$ cat src/rtl/rcb_wr_sched.sv
// rcb_wr_sched: in-order host write scheduler for the four strategy RCBs.
// SEF reads always win the port; a head write blocked too long raises feed_hold.
module rcb_wr_sched #(
  parameter int ADDR_W     = 10,
  parameter int DATA_W     = 64,
  parameter int FIFO_DEPTH = 4,
  parameter int MAX_STALL  = 16
) (
  input  logic                        clk,
  input  logic                        reset,
  input  logic                        host_valid,
  output logic                        host_ready,
  input  logic [1:0]                  host_tbl,
  input  logic [ADDR_W-1:0]           host_addr,
  input  logic [DATA_W-1:0]           host_data,
  input  logic                        sef_rd_srcb,
  input  logic                        sef_rd_prcb,
  input  logic                        sef_rd_vrcb,
  input  logic                        sef_rd_orcb,
  output logic [3:0]                  wr_en,
  output logic [ADDR_W-1:0]           wr_addr,
  output logic [DATA_W-1:0]           wr_data,
  output logic                        feed_hold,
  output logic [$clog2(FIFO_DEPTH):0] fifo_level
);

  localparam int PW = $clog2(FIFO_DEPTH);
  localparam int SW = $clog2(MAX_STALL + 1);
  localparam logic [PW:0]   FULL_LVL  = (PW+1)'(FIFO_DEPTH);
  localparam logic [PW:0]   CNT_ONE   = (PW+1)'(1);
  localparam logic [PW-1:0] PTR_ONE   = PW'(1);
  localparam logic [SW-1:0] STALL_ONE = SW'(1);
  localparam logic [SW-1:0] STALL_LIM = SW'(MAX_STALL - 1);
  localparam logic [SW-1:0] STALL_TOP = SW'(MAX_STALL);

  typedef enum logic [1:0] {
    IDLE,
    PEND,
    HOLD
  } state_e;

  logic [1:0]        tbl_q  [FIFO_DEPTH];
  logic [ADDR_W-1:0] addr_q [FIFO_DEPTH];
  logic [DATA_W-1:0] data_q [FIFO_DEPTH];

  logic [PW-1:0] rd_ptr_q, rd_ptr_d;
  logic [PW-1:0] wr_ptr_q, wr_ptr_d;
  logic [PW:0]   cnt_q, cnt_d;
  state_e        state_q;
  logic [SW-1:0] stall_q;
  logic          hold_q;

  logic       empty, full, conf, push, pop;
  logic [3:0] rd_vec;
  logic [1:0] head_tbl;

  assign rd_vec   = {sef_rd_orcb, sef_rd_vrcb, sef_rd_prcb, sef_rd_srcb};
  assign head_tbl = tbl_q[rd_ptr_q];
  assign empty    = (cnt_q == '0);
  assign full     = (cnt_q == FULL_LVL);
  assign conf     = rd_vec[head_tbl];
  assign pop      = !empty && !conf;
  assign push     = host_valid && !full;

  assign host_ready = !full;
  assign wr_addr    = addr_q[rd_ptr_q];
  assign wr_data    = data_q[rd_ptr_q];
  assign feed_hold  = hold_q;
  assign fifo_level = cnt_q;

  always_comb begin
    wr_en = '0;
    if (pop) wr_en[head_tbl] = 1'b1;
  end

  always_comb begin
    rd_ptr_d = pop  ? rd_ptr_q + PTR_ONE : rd_ptr_q;
    wr_ptr_d = push ? wr_ptr_q + PTR_ONE : wr_ptr_q;
    cnt_d    = cnt_q;
    unique case ({push, pop})
      2'b10:   cnt_d = cnt_q + CNT_ONE;
      2'b01:   cnt_d = cnt_q - CNT_ONE;
      default: cnt_d = cnt_q;
    endcase
  end

  // Storage needs no reset: entries are only read while counted valid.
  always_ff @(posedge clk) begin
    if (push) begin
      tbl_q[wr_ptr_q]  <= host_tbl;
      addr_q[wr_ptr_q] <= host_addr;
      data_q[wr_ptr_q] <= host_data;
    end
  end

  always_ff @(posedge clk or posedge reset) begin
    if (reset) begin
      rd_ptr_q <= '0;
      wr_ptr_q <= '0;
      cnt_q    <= '0;
    end else begin
      rd_ptr_q <= rd_ptr_d;
      wr_ptr_q <= wr_ptr_d;
      cnt_q    <= cnt_d;
    end
  end

  // stall_q saturates at MAX_STALL so a parked head never wraps back.
  always_ff @(posedge clk or posedge reset) begin
    if (reset) begin
      state_q <= IDLE;
      stall_q <= '0;
      hold_q  <= 1'b0;
    end else if (pop) begin
      stall_q <= '0;
      hold_q  <= 1'b0;
      state_q <= (cnt_d == '0) ? IDLE : PEND;
    end else if (!empty) begin
      if (stall_q != STALL_TOP) stall_q <= stall_q + STALL_ONE;
      if (state_q == HOLD || stall_q >= STALL_LIM) begin
        state_q <= HOLD;
        hold_q  <= 1'b1;
      end else begin
        state_q <= PEND;
      end
    end else begin
      state_q <= IDLE;
    end
  end

endmodule

$ cat config.mk
export PLATFORM = ihp-sg13g2
export DESIGN_NAME = rcb_wr_sched
export DESIGN_NICKNAME = d
export VERILOG_FILES = /design/src/rtl/rcb_wr_sched.sv
export SDC_FILE = /design/constraint.sdc
export NUM_CORES = 1
export LEC_CHECK = 0
export BUFFER_PORTS_ARGS = -buffer_cell sg13g2_buf_2
export CORE_MARGIN = 22
export CORE_UTILIZATION = 39
export DETAILED_ROUTE_END_ITERATION = 12
export GPL_TIMING_DRIVEN = 1
export SLEW_MARGIN = 0
export SYNTH_ARGS = -nofsm -noshare
export SYNTH_HDL_FRONTEND = slang
export SYNTH_SLANG_ARGS = --single-unit
$ cat constraint.sdc
create_clock -name clk -period 1.58 [get_ports clk]
set_input_delay 0.237 -clock clk [delete_from_list [all_inputs] [get_ports clk]]
set_output_delay 0.237 -clock clk [all_outputs]
set_load 0.05 [all_outputs]
Yosys cells after proc, flatten, opt, wreduce, memory -nomap -nowiden
Memories as Yosys holds them, arrays and structs flattened.
Index checks and enable logic that the tools add are counted.
- add/sub/neg operators: 5
- multiply operators: 0
- divide/modulo/power cells: 0
- magnitude comparators: 3
- eq/ne operators: 6
- shift-type cells: 0
- multiplexer cells: 18
- bitwise operators: 0
- reduce and logical (&&, ||, !) cells: 13
- operators with widths (operator ; number):
    5-bit two-way mux ; 3
    1-bit two-way mux ; 8
    3-bit logical NOT ; 2
    2-bit two-way mux ; 3
    3-bit case mux with 2 select lines ; 1
    5-bit by 1-bit adder with 5-bit output, second input constant ; 1
    5-bit by 4-bit >= comparator with 1-bit output, second input constant ; 1
    5-bit != test, second input constant ; 1
    2-bit by 1-bit adder with 2-bit output, second input constant ; 2
    2-bit equality test, second input constant ; 2
    4-bit two-way mux ; 1
    2-bit AND reduction ; 2
    2-bit nonzero test ; 2
    3-bit by 1-bit adder with 3-bit output, second input constant ; 1
    3-bit equality test, second input constant ; 1
    1-bit logical AND ; 3
    1-bit logical NOT ; 3
    2-bit by 3-bit < comparator with 1-bit output, second input constant ; 1
    3-bit by 1-bit subtractor with 3-bit output, second input constant ; 1
    1-bit binary-select mux with 2-bit select ; 1
    1-bit demux with 2-bit select ; 1
    2-bit by 1-bit equality test with 1-bit output, second input constant ; 1
    2-bit by 1-bit >= comparator with 1-bit output, second input constant ; 1
    2-bit by 1-bit != test with 1-bit output, second input constant ; 1
    1-bit logical OR ; 1
- flip-flop bits (word level): 15
- latch bits: 0
- memory bits (writable): 304
- bits in read-only memories: 0
- input port bits: 83
- output and inout bits: 83
- word-level logic and storage cells: 54
- memories: 3
- memory list (memory ; depth ; width ; rd ports ; clocked after memory_dff ; write ports ; RTL line ; text):
    data_q ; 4 ; 64 ; 1 ; 0 ; 1 ; 44 ; logic [DATA_W-1:0] data_q [FIFO_DEPTH];
    addr_q ; 4 ; 10 ; 1 ; 0 ; 1 ; 43 ; logic [ADDR_W-1:0] addr_q [FIFO_DEPTH];
    tbl_q ; 4 ; 2 ; 1 ; 0 ; 1 ; 42 ; logic [1:0] tbl_q [FIFO_DEPTH];

Logic depth before layout (Yosys ltp)
Gate-level depths: netlist (run 1).
An unclocked memory read counts as a cell.
- depth after elaboration: 10
- mapped depth: 9
- depth with buffers taken out: 6

Worst setup path before layout (run 1)
No wires, ideal clock.
- path kind: register -> output
- from: reg cnt_q[1] (netlist: fifo_level[1])
- to: out wr_en[0]
- data arrival time: 1.283 ns
- required time: 1.343 ns
- slack: 0.060 ns
- stages on the path, launching flop included: 8
- buffers on the path: 2
- cells stage by stage: dfrbpq_1 -> buf_2 -> or2_1 -> nor2_1 -> a21oi_1 -> and2_2 -> buf_8 -> and2_1
- word-level cells in the longest chain between the ends: 4
- RTL lines (item ; RTL line ; text):
    start, declared ; 48 ; logic [PW:0] cnt_q, cnt_d;
    start signal, assigned ; 104 ; cnt_q <= cnt_d;
    3-bit logical NOT ; 59 ; assign empty = (cnt_q == '0);
    1-bit logical NOT ; n/a ;
    1-bit logical AND ; 62 ; assign pop = !empty && !conf;
    4-bit two-way mux ; 73 ; if (pop) wr_en[head_tbl] = 1'b1;
    end, declared ; 20 ; output logic [3:0] wr_en,
Every way passes these cells.

Worst setup path after layout (run 1)
- from: reg rd_ptr_q[0]
- to: out wr_en[0]
- word-level cells in the longest chain between the ends: 6
- elaborated cells on any way between the ends: 11
- those cells by class: 2 x order compare; 5 x mux; 3 x reduce/logical; 1 x memory
- RTL lines (item ; RTL line ; text):
    start, declared ; 46 ; logic [PW-1:0] rd_ptr_q, rd_ptr_d;
    start signal, assigned ; 102 ; rd_ptr_q <= rd_ptr_d;
    memory read 4 x 2 bit * ; n/a ;
    2-bit by 3-bit < comparator with 1-bit output (not written as such) (tied with other cells) ; 73 ;
    1-bit logical AND (not written as such) / 1-bit two-way mux (equally long branches) ; 73, 61 ;
    1-bit two-way mux (not written as such) / 1-bit logical NOT (equally long branches) ; 73, 62 ;
    1-bit demux with 2-bit select / 1-bit logical AND (equally long branches) ; 73, 62 ;
    4-bit two-way mux * ; 73 ;
Mark *: on every way between the ends. The rest lies on a longest branch, timed or not. The select of a mux whose other input is x is not followed.

==> results of run 1 <==
==> layout make-up <==
| cell class | instances | area (sq um) |
|---|---|---|
| Clock inverter | 1 | 5.44 |
| Tie cell | 304 | 2210 |
| Inverter | 7 | 38.1 |
| Timing Repair Buffer | 271 | 3160 |
| Multi-Input combinational cell | 455 | 9210 |
| Clock buffer | 49 | 2030 |
| Fill cell | 3399 | 32300 |
| Sequential cell | 319 | 15600 |
==> registers in the layout (all words and copies together) (netlist names) <==
signal and flops:
addr_q 40, state_q 2, fifo_level 3, rd_ptr_q 2, data_q 256, feed_hold 1
wr_ptr_q 2, stall_q 5, tbl_q 8
==> layout by cell type, fill, tap and decap left out, types with 5 or more instances in the layout <==
master    count
dfrbpq_1    314
mux2_1      305
tiehi       304
buf_2       144
mux4_1       77
buf_4        61
buf_16       42
buf_1        39
buf_8        34
nand2_1       9
inv_1         8
a21oi_1       7
o21ai_1       7
xnor2_1       6
nor2b_1       5
nor2_1        5
dfrbpq_2      5
==> worst reg2reg max path, stage by stage, from the launching register on <==
cell	delay (ns)
dfrbpq_2	0.19
buf_4	0.13
mux4_1	0.28
nor2_2	0.09
a22oi_1	0.08
buf_1	0.08
buf_1	0.06
buf_1	0.07
buf_1	0.10
nand2_2	0.06
buf_1	0.07
nand4_1	0.10
o21ai_1	0.06
==> worst paths after layout <==
kind                               from           end  slack, ns
max in group asynchronous         reset    state_q[1]       1.00
hold reg to reg               feed_hold     feed_hold       0.29
setup reg to reg            rd_ptr_q[0]    stall_q[0]       0.06
setup / recovery            rd_ptr_q[0]      wr_en[0]      -0.06
hold / removal             host_data[7]  data_q[0][7]       0.14
min in group asynchronous         reset   wr_ptr_q[1]       0.38
==> per-stage QoR <==
step	hold WS, ns	TNS (ns)	setup slack, ns	utilization (%)	cells
floorplan	0.276	0	0.0596	-	1145
global placement	0.282	0	0.0423	45.7	1342
detailed placement	0.277	0	0.0237	45.7	1342
CTS	0.0979	-0.584	-0.0902	49.7	1403
global route	0.0875	-1.56	-0.140	50.0	1406
finish	0.141	-0.127	-0.0627	50.0	1406
==> what timing repair did <==
item                                    CTS  global route
endpoints found under the hold margin     0             0
pin swaps                                 4             1
resized for setup                        81            33
setup buffers                            11             5
endpoints found under the setup margin   74            86
==> routing by layer <==
layer	global-route usage, %	wire (um)	vias to the layer above
Metal4	0	150	0
Metal2	14.8	22600	3500
Metal1	-	-	4309
Metal5	0	0	-
Metal3	11.3	21300	38
==> cells by family (layout without fill, tap and decap cells) <==
group,after synthesis,in the layout,synth area share [%]
buffers and inverters,67,328,2.45
multiplexers,382,382,33.3
AO/OA/AOI/OAI,21,21,0.834
AND/OR/NAND/NOR,45,45,1.58
flip-flops,319,319,61.4
other,1,304,0.0285
XOR/XNOR,7,7,0.399
==> out/metrics.yaml, run 1 <==
ys.flop_type: "dfrbpq_1"
cp_data_arrival_time_ns: 1.41
cts_root_buf: "buf_8"
crit_type: "flip-flop to output pin"
synth_top_area_share_pct: 61.4
hpwl_um: 33500
well_tap_count: 0
grt_max_degree: 9
crit_family: "multiplexers"
routabilityCongestion: 0.520
ys_seq_area_share_pct: 61.4
clk_latency_ns: 0.31
reg2regPathDepth: 12
crit_buf_inv: 1
hold_class: "input pin to flip-flop"
holdBufCountCts: 0
die_area_sq_mm: 0.0897
slowest_stage: "mux4_1"
fin_crit_sh_pct: 104
via_count: 7847
path_depth: 6
die_w_um: 299
crit_path_start_kind: "flip-flop"
synth_cell_type_count: 33
drt-initial-drc-count: 198
cap_violations: 0
wl_per_cell_um: 31.4
antenna_found_initial: 0
cp.required_ns: 1.34
postSynthAreaPerCell_sq_um: 30.2
violations: "setup timing"
drv_fanout: 0
dpl-instance-area_sq_mm: 0.0295
coreArea_sq_mm: 0.0646
n_antenna_cell: 0
holdPathStages: 2
hold_violations: 0
synth_area_leaders: "dfrbpq_1 61%, mux2_1 22%, mux4_1 12%"
slew_violations: 0
core.rowCount: 67
fmax_mhz: 609
cp_max_fo: 2
cp_common_cell: "and2_2"
netlist_instances: 842
drc: 0
postLayoutCellArea_sq_mm: 0.0323
post-route-min-period_ns: 1.64
final.setup.worst_slack_ns: -0.0627
dr.pass1.iters: 4
overflow: 0
syn_area_sq_mm: 0.0254
rsz0062_at_grt: "true"
drt_wl_total_um: 44100
clk_path_buf_depth: 3
pin_count: 166
postRouteAntennaNets: 0
outcome: "finished with violations"
drive_gt1_share_pct: 21.2
grt_pass1_vias: 9012
clock_sinks: 319
port_buffers: 165
yosys.area.top_type: "dfrbpq_1"
dieHeight_um: 299
clk_pin_slew_ns: 0.03
yosysMostFrequentCell: "dfrbpq_1"
finalSetupViolations: 3
cts_tree: "done"
initial_utilization_pct: 39.4
nNetsFinal: 1490
vias_per_cell: 5.58
grt_pass1_wl_um: 66900
syn_to_final_growth_pct: 26.9
clock_skew_ns: 0.00968
synth-seq-cells: 319
yosys_warnings: 1
endpoint_kind: "output pin"
tightest_slew_ns: 0.277
cpPeakStageDelay_ns: 0.26
slew_headroom_pct: 89.0
grt_usage_pct: 6.45
synth_common_cells: "319 x dfrbpq_1, 305 x mux2_1, 77 x mux4_1"
path_cells: "mux4_1 -> mux2_1 -> a22oi_1 -> and2_2 -> and2_2 -> buf_8"
cts.htree.levels: 3
cts-buffers-inserted: 49
Power of run 1 is not shown: default switching activity piles up to over one toggle a cycle in this logic, so the estimate is an artifact.
==> run 2: changes to the inputs <==
- CTS_BUF_LIST: default -> sg13g2_buf_8
- MAX_ROUTING_LAYER: default -> Metal4
==> run 2 against run 1 <==
The flow still finishes with violations (setup timing); flip-flop and latch count stayed put; routed wire length rose by 0.28%; clock skew fell by 0.00054 ns; count of clock-buffer cells in the layout did not move; global-route usage rose by 2.5 points; core utilization decreased by 1.4 points; fmax rose by 0.71%; highest routed layer unchanged.
==> out/metrics.yaml, run 2 (synthesized netlist as in run 1, its figures left out) <==
outcome: "finished with violations"  # unchanged
violations: "setup timing"  # unchanged
port_buffers: 165  # unchanged
overflow: 0  # unchanged
hold_class: "input pin to flip-flop"  # unchanged
crit_type: "flip-flop to output pin"  # unchanged
fin_crit_sh_pct: 103  # was 104%
drt_wl_total_um: 44300  # was 44100 um
wl_per_cell_um: 31.5  # was 31.4 um
initial_utilization_pct: 39.4  # unchanged
dieHeight_um: 299  # unchanged
post-route-min-period_ns: 1.63  # was 1.64 ns
rr_startpoint: "rd_ptr_q[0]"  # unchanged
endpoint_kind: "output pin"  # unchanged
rsz0062_at_grt: "true"  # unchanged
grt_usage_pct: 8.94  # was 6.45%
drt-initial-drc-count: 237  # was 198
dr.pass1.iters: 4  # unchanged
reg2regPathDepth: 11  # was 12
clk_path_buf_depth: 3  # unchanged
post-place-ws_ns: 0.0237  # unchanged
hpwl_um: 33500  # unchanged
layout_commonest_cell: "dfrbpq_1"  # unchanged
syn_to_final_growth_pct: 23.2  # was 26.9%
coreArea_sq_mm: 0.0646  # unchanged
grt_pass1_vias: 9083  # was 9012
postRouteAntennaNets: 0  # unchanged
clk_pin_slew_ns: 0.03  # about the same
finalSetupViolations: 3  # unchanged
cts_tree: "done"  # unchanged
cap_violations: 0  # unchanged
die_area_sq_mm: 0.0897  # unchanged
hold_start: "host_data[55]"  # was host_data[7]
n_antenna_cell: 0  # unchanged
hold_violations: 0  # unchanged
clock_skew_ns: 0.00915  # was 0.00968 ns
cts.htree.levels: 3  # unchanged
grt_max_degree: 9  # unchanged
layout_common_cells: "314 x dfrbpq_1, 305 x mux2_1, 304 x tiehi, 157 x buf_2, 77 x mux4_1"  # was 314 x dfrbpq_1, 305 x mux2_1, 304 x tiehi, 144 x buf_2, 77 x mux4_1
tightest_slew_ns: 0.281  # was 0.277 ns
timing.rr.end: "fifo_level[2]"  # was stall_q[0]
core.rowCount: 67  # unchanged
finalSetupTns_ns: -0.0981  # was -0.127 ns
vias_per_cell: 5.57  # was 5.58
largest_registers: "data_q (256), addr_q (40), tbl_q (8)"  # unchanged
holdPathStages: 2  # unchanged
slew_violations: 0  # unchanged
via_count: 7816  # was 7847
holdWs_ns: 0.155  # was 0.141 ns
well_tap_count: 0  # unchanged
final.setup.worst_slack_ns: -0.0510  # was -0.0627 ns
drv_fanout: 0  # unchanged
largest_register_ffs: 256  # unchanged
clock_sinks: 319  # unchanged
drive_gt1_share_pct: 21.2  # about the same
antenna_found_initial: 0  # unchanged
drc: 0  # unchanged
min_to: "data_q[2][55]"  # was data_q[0][7]
utilization_pct: 48.6  # was 50.0%
cp_max_fo: 2  # unchanged
cts-buffers-inserted: 49  # unchanged
nNetsFinal: 1488  # was 1490
cp.required_ns: 1.34  # about the same
pin_count: 166  # unchanged
clk_latency_ns: 0.29  # was 0.31 ns
die_w_um: 299  # unchanged
fmax_mhz: 613  # was 609 MHz
r2r_slack_ns: 0.05  # was 0.06 ns
routabilityCongestion: 0.647  # was 0.520
cts_root_buf: "buf_8"  # unchanged
top_register: "data_q"  # unchanged
holdBufCountCts: 0  # unchanged
cp_data_arrival_time_ns: 1.39  # was 1.41 ns
grt_pass1_wl_um: 67100  # was 66900 um
slew_headroom_pct: 88.8  # was 89.0%
crit_path_start_kind: "flip-flop"  # unchanged
[run 2: how the worst max path moves through the flow]
stage / from / endpoint / slack, ns / cells after the start
after floorplan: fifo_level[1] / wr_en[0] / 0.06 / 7
after global placement: rd_ptr_q[1] / wr_addr[3] / 0.04 / 5
after detailed placement: rd_ptr_q[1] / wr_addr[3] / 0.02 / 5
after CTS: rd_ptr_q[0] / wr_en[0] / -0.08 / 7
after global routing: rd_ptr_q[0] / wr_en[1] / -0.13 / 9
final: rd_ptr_q[0] / wr_en[0] / -0.05 / 6
[run 2: layer usage]
| layer | wire length, um | GRT usage, % |
|---|---|---|
| Metal2 | 22700 | 14.9 |
| Metal3 | 21400 | 11.3 |
| Metal4 | 196 | 0 |
| Metal5 | 0 | - |
[run 2: worst max-delay path: stages, from the launching register on]
cell	delay, ns
dfrbpq_2	0.19
mux4_1	0.26
mux2_1	0.21
a22oi_1	0.11
and2_2	0.13
and2_2	0.12
buf_8	0.09
[run 2: final cells by class]
cell class | count | area [sq um]
Fill cell | 3476 | 33200
Sequential cell | 319 | 15600
Multi-Input combinational cell | 455 | 9210
Timing Repair Buffer | 269 | 3100
Tie cell | 304 | 2210
Clock buffer | 49 | 1160
Inverter | 7 | 38.1
Clock inverter | 1 | 5.44
[run 2: stage by stage]
stage | cell area, sq um | instances
2_1_floorplan | 27600 | 1145
3_3_place_gp | 29500 | 1342
3_5_place_dp | 29500 | 1342
4_1_cts | 31100 | 1403
5_1_grt | 31300 | 1404
6_report | 31300 | 1404
[run 2: repair_timing]
action | CTS | global route
gates resized for setup | 73 | 30
pin swaps | 3 | 2
setup endpoints to repair | 74 | 80
setup buffers | 11 | 3
Power of run 2 is left out for the same reason.
==> run 3: changes to the inputs <==
- BUFFER_PORTS_ARGS: -buffer_cell sg13g2_buf_2 -> -buffer_cell sg13g2_buf_1
==> run 3 against run 2 <==
Core utilization increased by 0.87 points; global-route usage about the same; the flow still finishes with violations (setup timing); highest routed layer unchanged; final cell count did not move; fmax up 3.2%; sequential share of layout area fell by 0.89 points; final area is 1.8% higher; first-iteration DRC count decreased by 7.2%; register-to-register slack improved by 0.06 ns; routed wire length is 0.27% higher.
==> out/metrics.yaml, run 3 (synthesized netlist as in run 1, its figures left out) <==
outcome: "finished with violations"  # unchanged
violations: "setup timing"  # unchanged
hold_start: "host_data[37]"  # was host_data[55]
port_buffers: 165  # unchanged
postRouteAntennaNets: 0  # unchanged
layout_commonest_cell: "dfrbpq_1"  # unchanged
grt_max_degree: 9  # unchanged
clk_latency_ns: 0.29  # about the same
drive_gt1_share_pct: 14.0  # was 21.2%
well_tap_count: 0  # unchanged
largest_registers: "data_q (256), addr_q (40), tbl_q (8)"  # unchanged
endpoint_kind: "output pin"  # unchanged
clk_path_buf_depth: 3  # unchanged
timing.rr.end: "stall_q[3]"  # was fifo_level[2]
clock_skew_ns: 0.00856  # was 0.00915 ns
pin_count: 166  # unchanged
slew_violations: 0  # unchanged
cp_common_cell: "and2_2"  # unchanged
reg2regPathDepth: 8  # was 11
syn_to_final_growth_pct: 25.4  # was 23.2%
cts_tree: "done"  # unchanged
via_count: 7784  # was 7816
holdWs_ns: 0.174  # was 0.155 ns
grt_usage_pct: 8.96  # was 8.94%
wl_per_cell_um: 31.6  # was 31.5 um
crit_path_start_kind: "flip-flop"  # unchanged
hpwl_um: 34000  # was 33500 um
grt_pass1_vias: 9008  # was 9083
fin_crit_sh_pct: 100  # was 103%
r2r_slack_ns: 0.11  # was 0.05 ns
final.setup.worst_slack_ns: -0.000844  # was -0.0510 ns
rsz0062_at_grt: "true"  # unchanged
coreArea_sq_mm: 0.0646  # unchanged
largest_register_ffs: 256  # unchanged
fmax_mhz: 633  # was 613 MHz
initial_utilization_pct: 39.4  # unchanged
use_metal2_pct: 15.1  # was 14.9%
cts-buffers-inserted: 49  # unchanged
drc: 0  # unchanged
grt_pass1_wl_um: 67200  # was 67100 um
dpl-instance-area_sq_mm: 0.0304  # was 0.0295 sq mm
dr.pass1.iters: 4  # unchanged
utilization_pct: 49.4  # was 48.6%
drv_fanout: 0  # unchanged
cp_data_arrival_time_ns: 1.34  # was 1.39 ns
cts_root_buf: "buf_8"  # unchanged
finalSetupTns_ns: -0.000844  # was -0.0981 ns
grt_use_metal4_pct: 0  # unchanged
crit_type: "flip-flop to output pin"  # unchanged
dieHeight_um: 299  # unchanged
postLayoutCellArea_sq_mm: 0.0319  # was 0.0313 sq mm
path_cells: "mux4_1 -> mux2_1 -> a22oi_1 -> and2_2 -> and2_2 -> buf_8"  # unchanged
cts.htree.levels: 3  # unchanged
core.rowCount: 67  # unchanged
hold_violations: 0  # unchanged
slew_headroom_pct: 89.7  # was 88.8%
clock_sinks: 319  # unchanged
min_to: "data_q[2][37]"  # was data_q[2][55]
post-route-min-period_ns: 1.58  # was 1.63 ns
top_register: "data_q"  # unchanged
routabilityCongestion: 0.650  # was 0.647
nNetsFinal: 1488  # unchanged
finalSetupViolations: 1  # was 3
cap_violations: 0  # unchanged
cp.required_ns: 1.34  # about the same
hold_class: "input pin to flip-flop"  # unchanged
antenna_found_initial: 0  # unchanged
drt_wl_total_um: 44400  # was 44300 um
holdPathStages: 2  # unchanged
overflow: 0  # unchanged
vias_per_cell: 5.54  # was 5.57
cpPeakStageDelay_ns: 0.26  # about the same
rr_startpoint: "rd_ptr_q[0]"  # unchanged
grt_use_metal3_pct: 11.2  # was 11.3%
n_antenna_cell: 0  # unchanged
drt-initial-drc-count: 220  # was 237
die_w_um: 299  # unchanged
cp_max_fo: 2  # unchanged
layout_common_cells: "316 x dfrbpq_1, 305 x mux2_1, 304 x tiehi, 141 x buf_8, 136 x buf_1"  # was 314 x dfrbpq_1, 305 x mux2_1, 304 x tiehi, 157 x buf_2, 77 x mux4_1
top_usage_layer: "Metal2"  # unchanged
die_area_sq_mm: 0.0897  # unchanged
slowest_stage: "mux4_1"  # unchanged
tightest_slew_ns: 0.259  # was 0.281 ns
clk_pin_slew_ns: 0.03  # about the same
-- run 3: cell count changes in the layout (fill, tap and decap cells not counted) --
cell      before  now
buf_8         76  141
dfrbpq_2       5    3
buf_2        157   22
buf_1         36  136
buf_16         2    1
buf_4         47   18
dfrbpq_1     314  316
-- run 3: routing by layer --
layer   vias up  part of all wire (%)  wire [um]
Metal2     3462                    52      22900
Metal1     4291                     -          -
Metal4        0                  0.54        239
Metal3       31                    48      21200
Metal5        -                     0          0
-- run 3: cell type report --
class	count	area, sq um
Fill cell	3447	32600
Sequential cell	319	15600
Multi-Input combinational cell	455	9210
Timing Repair Buffer	269	3660
Tie cell	304	2210
Clock buffer	49	1160
Inverter	7	38.1
Clock inverter	1	5.44
-- run 3: how the worst max path moves through the flow --
stage / startpoint / end / slack [ns] / cells past startpoint
finish: rd_ptr_q[0] / wr_en[0] / -0.0008 / 6
floorplan: fifo_level[1] / wr_en[0] / 0.06 / 7
global route: rd_ptr_q[0] / wr_en[0] / -0.12 / 6
CTS: rd_ptr_q[0] / wr_en[0] / -0.05 / 6
global placement: host_valid / data_q[0][52] / 0.03 / 8
detailed placement: fifo_level[1] / data_q[0][40] / -0.23 / 8
-- run 3: per-stage QoR --
step / worst slack, ns / instances
floorplan: 0.0596 / 1145
global placement: 0.0317 / 1348
detailed placement: -0.232 / 1349
CTS: -0.0485 / 1403
global route: -0.116 / 1404
finish: -0.000844 / 1404
-- run 3: critical path, delay by kind of cell, from the launching register on --
family | cells | cell delay [ns]
compound gates | 1 | 0.10
flops | 1 | 0.21
simple gates | 2 | 0.24
buf+inv | 1 | 0.09
mux | 2 | 0.41
-- run 3: timing repair --
| item | CTS | global route |
|---|---|---|
| setup buffers | 4 | 1 |
| pin swaps | 1 | 3 |
| gates resized for setup | 40 | 14 |
| endpoints found under the hold margin | 0 | 0 |
| hold buffers | 0 | 0 |
| endpoints found under the setup margin | 97 | 60 |
Power of run 3 is left out for the same reason.
